`src/rtl/multi_channel_synchronizer.sv`:
```
// WIDTH independent async flags: N-stage synchronizer, per-channel stability filter,
// registered rise/fall strobes and sticky event flags with per-channel clear.
module multi_channel_synchronizer #(
   parameter int               WIDTH      = 8,
   parameter int               STAGES     = 2,
   parameter int               FILTER_LEN = 4,
   parameter logic [WIDTH-1:0] INIT_VALUE = '0
) (
   input  logic             CLK,
   input  logic             RST_N,
   input  logic [WIDTH-1:0] IN,
   input  logic [WIDTH-1:0] CLEAR,
   output logic [WIDTH-1:0] OUT,
   output logic [WIDTH-1:0] RISE,
   output logic [WIDTH-1:0] FALL,
   output logic [WIDTH-1:0] EVENT,
   output logic             EVENT_ANY
);

   localparam int               CNT_W    = (FILTER_LEN > 1) ? $clog2(FILTER_LEN) : 1;
   localparam logic [CNT_W-1:0] CNT_LAST = CNT_W'(FILTER_LEN - 1);

   genvar gi;
   generate
      for (gi = 0; gi < WIDTH; gi++) begin : g_chan
         logic [STAGES-1:0] sync_reg;
         logic [CNT_W-1:0]  cnt_reg;
         logic [CNT_W-1:0]  cnt_next;
         logic              out_reg;
         logic              out_next;
         logic              rise_reg;
         logic              rise_next;
         logic              fall_reg;
         logic              fall_next;
         logic              event_reg;
         logic              event_next;
         logic              sync_s;

         // Plain shift chain: nothing may sit between metastability-resolving stages.
         always_ff @(posedge CLK or negedge RST_N) begin
            if (!RST_N) begin
               sync_reg <= {STAGES{INIT_VALUE[gi]}};
            end else begin
               sync_reg <= {sync_reg[STAGES-2:0], IN[gi]};
            end
         end

         assign sync_s = sync_reg[STAGES-1];

         // OUT only follows after FILTER_LEN consecutive disagreeing samples.
         always_comb begin
            cnt_next  = '0;
            out_next  = out_reg;
            rise_next = 1'b0;
            fall_next = 1'b0;
            if (sync_s != out_reg) begin
               if (cnt_reg == CNT_LAST) begin
                  out_next  = sync_s;
                  rise_next = sync_s;
                  fall_next = ~sync_s;
               end else begin
                  cnt_next = cnt_reg + CNT_W'(1);
               end
            end
            event_next = (event_reg & ~CLEAR[gi]) | rise_next | fall_next;
         end

         always_ff @(posedge CLK or negedge RST_N) begin
            if (!RST_N) begin
               cnt_reg   <= '0;
               out_reg   <= INIT_VALUE[gi];
               rise_reg  <= 1'b0;
               fall_reg  <= 1'b0;
               event_reg <= 1'b0;
            end else begin
               cnt_reg   <= cnt_next;
               out_reg   <= out_next;
               rise_reg  <= rise_next;
               fall_reg  <= fall_next;
               event_reg <= event_next;
            end
         end

         assign OUT[gi]   = out_reg;
         assign RISE[gi]  = rise_reg;
         assign FALL[gi]  = fall_reg;
         assign EVENT[gi] = event_reg;
      end
   endgenerate

   assign EVENT_ANY = |EVENT;

endmodule

```
`config.mk`:
```
export PLATFORM = ihp-sg13g2
export DESIGN_NAME = multi_channel_synchronizer
export DESIGN_NICKNAME = d
export VERILOG_FILES = /design/src/rtl/multi_channel_synchronizer.sv
export SDC_FILE = /design/constraint.sdc
export NUM_CORES = 1
export LEC_CHECK = 0
export ABC_AREA = 0
export BUFFER_PORTS_ARGS = -buffer_cell sg13g2_buf_2
export CORE_ASPECT_RATIO = 1.75
export CORE_UTILIZATION = 55
export DETAILED_ROUTE_END_ITERATION = 10
export PLACE_DENSITY_LB_ADDON = 0.12
export SLEW_MARGIN = 20
export SYNTH_ARGS = -nofsm -noshare
export SYNTH_HDL_FRONTEND = slang
export SYNTH_SLANG_ARGS = --single-unit
```
`constraint.sdc`:
```
create_clock -name CLK -period 0.97 [get_ports CLK]
set_input_delay 0.097 -clock CLK [delete_from_list [all_inputs] [get_ports CLK]]
set_output_delay 0.097 -clock CLK [all_outputs]
set_load 0.005 [all_outputs]
```
**After elaboration in Yosys (flattened, before gate mapping)**

Cells that the tools add are included.

- Add/sub/neg operators: 8
- Equal/unequal tests: 16
- Multiplexer cells: 48
- Bitwise gates (word level): 40
- Reduce and logical (&&, ||, !) cells: 9

Operators by type and width:

| operator | number |
|---|---|
| $mux 1 | 32 |
| $mux 2 | 16 |
| $add 2x1->2 const B | 8 |
| $eq 2x2->1 const B | 8 |
| $not 1->1 | 16 |
| $or 1x1->1 | 16 |
| $reduce_and 2->1 | 8 |
| $and 1x1->1 | 8 |
| $ne 1x1->1 | 8 |
| $reduce_or 8->1 | 1 |

- Flip-flop bits (word level): 64
- Bits of input ports: 18
- Output and inout port bits: 33
- Logic and storage cells: 169

**Depth between registers and ports, before layout**

Gate-level depths: netlist (run 1).

- Word-level depth: 5
- Mapped depth: 2
- Gate-level depth less buffers: 2

**Worst setup path after synthesis (run 1)**

No wires, ideal clock.

- Path type: register -> register
- From: register g_chan[0].out_reg
- To: register g_chan[0].event_reg
- Setup time: 128 ps
- Data arrival time: 399 ps
- Data required time: 842 ps
- Path slack: 443 ps
- Cell stages (with the launch flop): 3
- Buffers on the path: 0
- Period minus slack after synthesis: 527 ps
- Cells stage by stage: dfrbpq_1 -> xnor2_1 -> o21ai_1

- Word-level cells in the longest chain between the ends: 4
- Elaborated cells between the ends (all ways): 5
- Classes of those cells: eq/ne (1); mux (2); bitwise (2)

Ends and longest elaborated chain:

| element | RTL line | source |
|---|---|---|
| start: declaration | 29 | `logic out_reg;` |
| start signal: assignment | 71 | `out_reg <= INIT_VALUE[gi];` |
| start signal: assignment | 77 | `out_reg <= out_next;` |
| $ne 1x1->1 (*) | 56 | `if (sync_s != out_reg) begin` |
| $mux 1 | 56 |  |
| $or 1x1->1 | 65 | `event_next = (event_reg & ~CLEAR[gi]) \| rise_next \| fall_next;` |
| $or 1x1->1 (*) | 65 |  |
| named net g_chan[0].event_next | 36 | `logic event_next;` |
| end signal: assignment | 80 | `event_reg <= event_next;` |
| end: declaration | 35 | `logic event_reg;` |

Mark *: on every way through the listed nets, which the timed path passes. The rest lies on a longest branch.
A chain may end at the register's enable or synchronous reset.

**Worst setup path after layout (run 1)**

- From: register g_chan[6].event_reg
- To: output port EVENT_ANY

- Word-level cells in the longest chain between the ends: 1

Ends and longest elaborated chain:

| element | RTL line | source |
|---|---|---|
| start: declaration | 35 |  |
| start signal: assignment | 80 |  |
| $reduce_or 8->1 | 91 | `assign EVENT_ANY = \|EVENT;` |
| end: declaration | 17 | `output logic EVENT_ANY` |

Every way passes these cells.

==> flow_metrics.tcl, run 1 <==
set metrics [dict create \
    run_status "finished with violations" \
    violations "max-fanout violations" \
    fp-row-count 30 \
    max_freq_mhz 1060 \
    setup_violations 0 \
    crit_fanout 3 \
    power_leakage_uw 0.180 \
    core-area_mm2 0.00757 \
    track_usage_pct 6.46 \
    synth_cell_type_count 12 \
    max_slew_margin_pct 91.1 \
    dp_hpwl_um 4710 \
    start_kind "register" \
    drt_iter0_drc 72 \
    ant_nets 0 \
    clock_latency_ps 330 \
    clock_skew_ps 5.07 \
    path_clk_slew_ps 30 \
    required_ps 870 \
    irDropWorstVdd_mv 10.8 \
    synth_top_cell_by_area "dfrbpq_1" \
    synth_ff_type "dfrbpq_1" \
    grt_pass1_vias 1479 \
    ios 51 \
    vias_per_cell 5.36 \
    slew_viol_final 0 \
    synthesis.area_mm2 0.00435 \
    ys_ff_latch 64 \
    wl_per_cell_um 24.9 \
    clockBufferDepth 2 \
    n_antenna_cell 0 \
    grt_pass1_wl_um 10300 \
    drv_cap 0 \
    area_growth_pct 22.9 \
    synth-seq-area-share_pct 72.0 \
    final_nets 278 \
    drive_gt1_share_pct 32.9 \
    h-tree-depth 4 \
    synth.most_common_cell "dfrbpq_1" \
    cts_sinks 64 \
    firstDrtPassIters 4 \
    synthCells 195 \
    grt_overflow 0 \
    ys_top_cells_by_area "dfrbpq_1 (72%), buf_1 (5.3%), xnor2_1 (5.3%), mux2_1 (3.3%), nor3_1 (3.3%)" \
    rsz0062_at_grt "true" \
    wl_metal4_um 7 \
    crit_type "reg2out" \
    cts-root-buf "buf_4" \
    hp-class "reg2reg" \
    yosysWarnings 1 \
    gp_congestion 0.517 \
    wl_um 6430 \
    taps 0 \
    wl_metal2_um 4120 \
    grt_max_degree 17 \
    wl_metal3_um 2310 \
    post_synth.cell_area_avg_um2 22.3 \
    port_buffers 50 \
    drc 0 \
    cts_tree "built" \
    end_kind "output port" \
    dieArea_mm2 0.0156 \
    vias 1383 \
    power_density_mw_per_mm2 1440 \
    fin_crit_ps 942 \
    start_util_pct 57.6 \
    ys_top_cells_by_count "dfrbpq_1 (64), buf_1 (32)" \
    grt_antenna_before_repair 0 \
    syn_nets 213 \
    setup_slack_ps 27.7 \
    hold_viol 0 \
    period_share_pct 97.1 \
    p_total_uw 7700 \
    die_w_um 102 \
    numCtsBuffers 17 \
    place_ws_ps 265 \
    max_slew.worst_pin.slew_ps 222 \
    postCtsSetupBuffers 0 \
    die_h_um 153 \
    yosysTopAreaCellShare_pct 72.0 \
    drv_fanout 1 \
    arrival_ps 850 \
]
## final timing paths
kind	from	end	slack [ps]	depth (start not counted)
setup / recovery	g_chan[6].event_reg$_DFF_PN0_	EVENT_ANY	30	3
hold / removal	g_chan[1].sync_reg[0]$_DFF_PN0_	g_chan[1].sync_reg[1]$_DFF_PN0_	190	0
setup reg to reg	g_chan[4].out_reg$_DFFE_PN0P_	g_chan[4].event_reg$_DFF_PN0_	330	2
hold reg to reg	g_chan[1].sync_reg[0]$_DFF_PN0_	g_chan[1].sync_reg[1]$_DFF_PN0_	190	0
max in group asynchronous	RST_N	g_chan[6].cnt_reg[1]$_DFF_PN0_	250	4
min in group asynchronous	RST_N	g_chan[3].event_reg$_DFF_PN0_	360	2
## stage by stage
step	std cells	area, um2	hold WS [ps]	setup TNS [ps]	util (%)
after detailed placement	224	4670	185	0	61.7
after global routing	258	5350	193	-52.8	70.7
after floorplan	195	4350	129	0	-
after CTS	258	5350	195	0	70.7
final	258	5350	194	0	70.7
after global placement	224	4670	184	0	61.7
## cell usage in the layout (no fill, tap or decap), drive strengths merged
cell,Yosys,routed
nor3,16,16
dfrbpq,64,64
nor4,2,2
xnor2,16,16
o21ai,8,8
nand2b,8,8
inv,16,16
nand2,9,9
dlygate4sd3,0,17
nor2,16,16
mux2,8,8
buf,32,78
## layout make-up
class,count,area (um2)
Multi-Input combinational cell,83,911
Timing Repair Buffer,78,822
Clock buffer,17,392
Sequential cell,64,3140
Fill cell,332,2210
Inverter,16,87.1
## power breakdown
part           internal, uW  switching (uW)
sequential             4380             350
clock                  1240             676
combinational           598             466
total                  6210            1490
## logic make-up after synthesis
| kind of cell | Yosys count | synth area share [%] |
|---|---|---|
| mux | 8 | 3.33 |
| xor+xnor | 16 | 5.33 |
| compound gates | 8 | 1.67 |
| flops | 64 | 72.0 |
| buf+inv | 48 | 7.33 |
| simple gates | 51 | 10.3 |
## layer usage
| layer | vias up | share of wire [%] | GRT usage (%) |
|---|---|---|---|
| Metal5 | - | 0 | 0 |
| Metal4 | 0 | 0.11 | 0 |
| Metal3 | 2 | 36 | 8.29 |
| Metal1 | 776 | - | - |
| Metal2 | 605 | 64 | 19.1 |
## critical path: stages, from the launching register on
cell      delay, ps
dfrbpq_2        200
nor4_2          160
nand2_1          80
buf_2            80
## repair_timing
action / in CTS / in global routing
setup endpoints to repair: 1 / 1
endpoints found under the hold margin: 18 / 0
pin swaps: 1 / 0
hold buffers: 17 / 0
gates resized for setup: 3 / 1
(Power assumes the default switching activity.)
==> run 2: changes to the inputs <==
- PLACE_DENSITY: not set -> 0.85
- PLACE_DENSITY_LB_ADDON: 0.12 -> not set
==> flow_metrics.tcl, run 2 (synthesized netlist as in run 1, its figures left out) <==
set metrics [dict create \
    dp_hpwl_um 4440 \
    final_util_pct 71.6 \
    grt_pass1_wl_um 9530 \
    n_antenna_cell 0 \
    clock_latency_ps 330 \
    grt_pass1_vias 1444 \
    required_ps 870 \
    violations "max-fanout violations" \
    grt_overflow 0 \
    drv_cap 0 \
    rsz0062_at_grt "true" \
    p_int_uw 6230 \
    port_buffers 50 \
    gp_congestion 0.490 \
    routed.top_layer "Metal4" \
    period_share_pct 97.7 \
    hold_viol 0 \
    hp-class "reg2reg" \
    crit_type "reg2out" \
    holdWs_ps 193 \
    grt_max_degree 17 \
    fp-row-count 30 \
    wl_metal4_um 10 \
    die_h_um 153 \
    ios 51 \
    drc 0 \
    dieArea_mm2 0.0156 \
    drv_fanout 1 \
    cts_tree "built" \
    irDropWorstVdd_mv 10.2 \
    cts-root-buf "buf_4" \
    track_usage_pct 6.00 \
    power_leakage_uw 0.176 \
    max_freq_mhz 1060 \
    reg2regPathDepth 2 \
    clockBufferDepth 2 \
    vias 1374 \
    wl_metal2_um 3900 \
    h-tree-depth 4 \
    max_slew.worst_pin.slew_ps 217 \
    drive_gt1_share_pct 31.8 \
    fillers 326 \
    reg2reg_slack_ps 350 \
    start_kind "register" \
    layout_common_cells "dfrbpq_1 (62), buf_2 (54), buf_8 (17), dlygate4sd3_1 (17)" \
    fin_crit_ps 947 \
    pwr-share-comb_pct 13.8 \
    r2r-start "g_chan[4].out_reg$_DFFE_PN0P_" \
    slew_viol_final 0 \
    max_slew_margin_pct 91.3 \
    start_util_pct 57.6 \
    run_status "finished with violations" \
    wl_per_cell_um 22.9 \
    arrival_ps 850 \
    clock_skew_ps 3.34 \
    end_kind "output port" \
    taps 0 \
    layout.cells.most_common "dfrbpq_1" \
    ant_nets 0 \
    area_growth_pct 24.4 \
    crit_fanout 3 \
    crit_end "EVENT_ANY" \
    path_clk_slew_ps 30 \
    die_w_um 102 \
    seqPwrFrac_pct 61.4 \
    power_switching_uw 1470 \
    clkPwrFrac_pct 24.8 \
    firstDrtPassIters 4 \
    numCtsBuffers 17 \
    core-area_mm2 0.00757 \
    grt_antenna_before_repair 0 \
    final_nets 284 \
    p_sw_share_pct 19.1 \
    r2r-end "g_chan[4].event_reg$_DFF_PN0_" \
    power_density_mw_per_mm2 1420 \
    cp-startpoint "g_chan[7].event_reg$_DFF_PN0_" \
    vias_per_cell 5.20 \
    cts_sinks 64 \
    wl_metal3_um 2130 \
    wl_um 6040 \
    setup_violations 0 \
    drt_iter0_drc 49 \
]
==> run 2: changes by cell type in the layout (fill, tap and decap cells not counted) <==
cell and change:
buf_2 -2, buf_8 +1, buf_1 +7, nor4_1 -1
nor4_2 +1, dfrbpq_1 +1, dfrbpq_2 -1
==> run 2: routing by layer <==
layer | up-vias | GRT usage [%]
Metal5 | - | 0
Metal4 | 0 | 0
Metal3 | 4 | 7.49
Metal2 | 584 | 18.0
Metal1 | 786 | -
==> run 2: worst min path at each step <==
stage / from / endpoint / depth (start not counted)
final: g_chan[1].sync_reg[0]$_DFF_PN0_ / g_chan[1].sync_reg[1]$_DFF_PN0_ / 0
after global routing: g_chan[7].sync_reg[0]$_DFF_PN0_ / g_chan[7].sync_reg[1]$_DFF_PN0_ / 0
after CTS: RST_N / g_chan[5].sync_reg[0]$_DFF_PN0_ / 1
after detailed placement: g_chan[7].sync_reg[0]$_DFF_PN0_ / g_chan[7].sync_reg[1]$_DFF_PN0_ / 0
after floorplan: IN[0] / g_chan[0].sync_reg[0]$_DFF_PN0_ / 0
after global placement: g_chan[7].sync_reg[0]$_DFF_PN0_ / g_chan[7].sync_reg[1]$_DFF_PN0_ / 0
==> run 2: layout make-up <==
| class | instances | area [um2] | area share, % |
|---|---|---|---|
| repair buffers | 84 | 878 | 16.2 |
| inverters | 16 | 87.1 | 1.61 |
| clock buffers | 17 | 392 | 7.23 |
| multi-input cells | 83 | 922 | 17.0 |
| flip-flops and latches | 64 | 3140 | 57.9 |
==> run 2: critical path, stage by stage, from the launching register on <==
cell and delay [ps]:
dfrbpq_2 190, nor4_2 160, nand2_1 80, buf_2 90
==> run 2: what timing repair did <==
item	4_1_cts	5_1_grt
endpoints found under the hold margin	16	4
resized for setup	2	2
hold buffers	16	1
setup endpoints to repair	1	1
setup buffers	0	2
pin swaps	1	2
==> run 2: power by group through the flow <==
stage | logic, uW | registers [uW] | clock network [uW]
floorplan | 697 | 4660 | 0
global placement | 992 | 4720 | 0
detailed placement | 1020 | 4750 | 0
CTS | 1070 | 4730 | 1930
global route | 1210 | 4780 | 2040
finish | 1070 | 4730 | 1910
==> run 2: per-stage QoR <==
stage / TNS (ps) / std cells / worst slack, ps / power, uW / cell area [um2]
2_1_floorplan: 0 / 195 / 443 / 5360 / 4350
3_3_place_gp: 0 / 228 / 279 / 5720 / 4710
3_5_place_dp: 0 / 228 / 278 / 5770 / 4710
4_1_cts: 0 / 261 / 0.121 / 7730 / 5370
5_1_grt: -55.8 / 264 / -55.8 / 8040 / 5420
6_report: 0 / 264 / 22.5 / 7700 / 5420
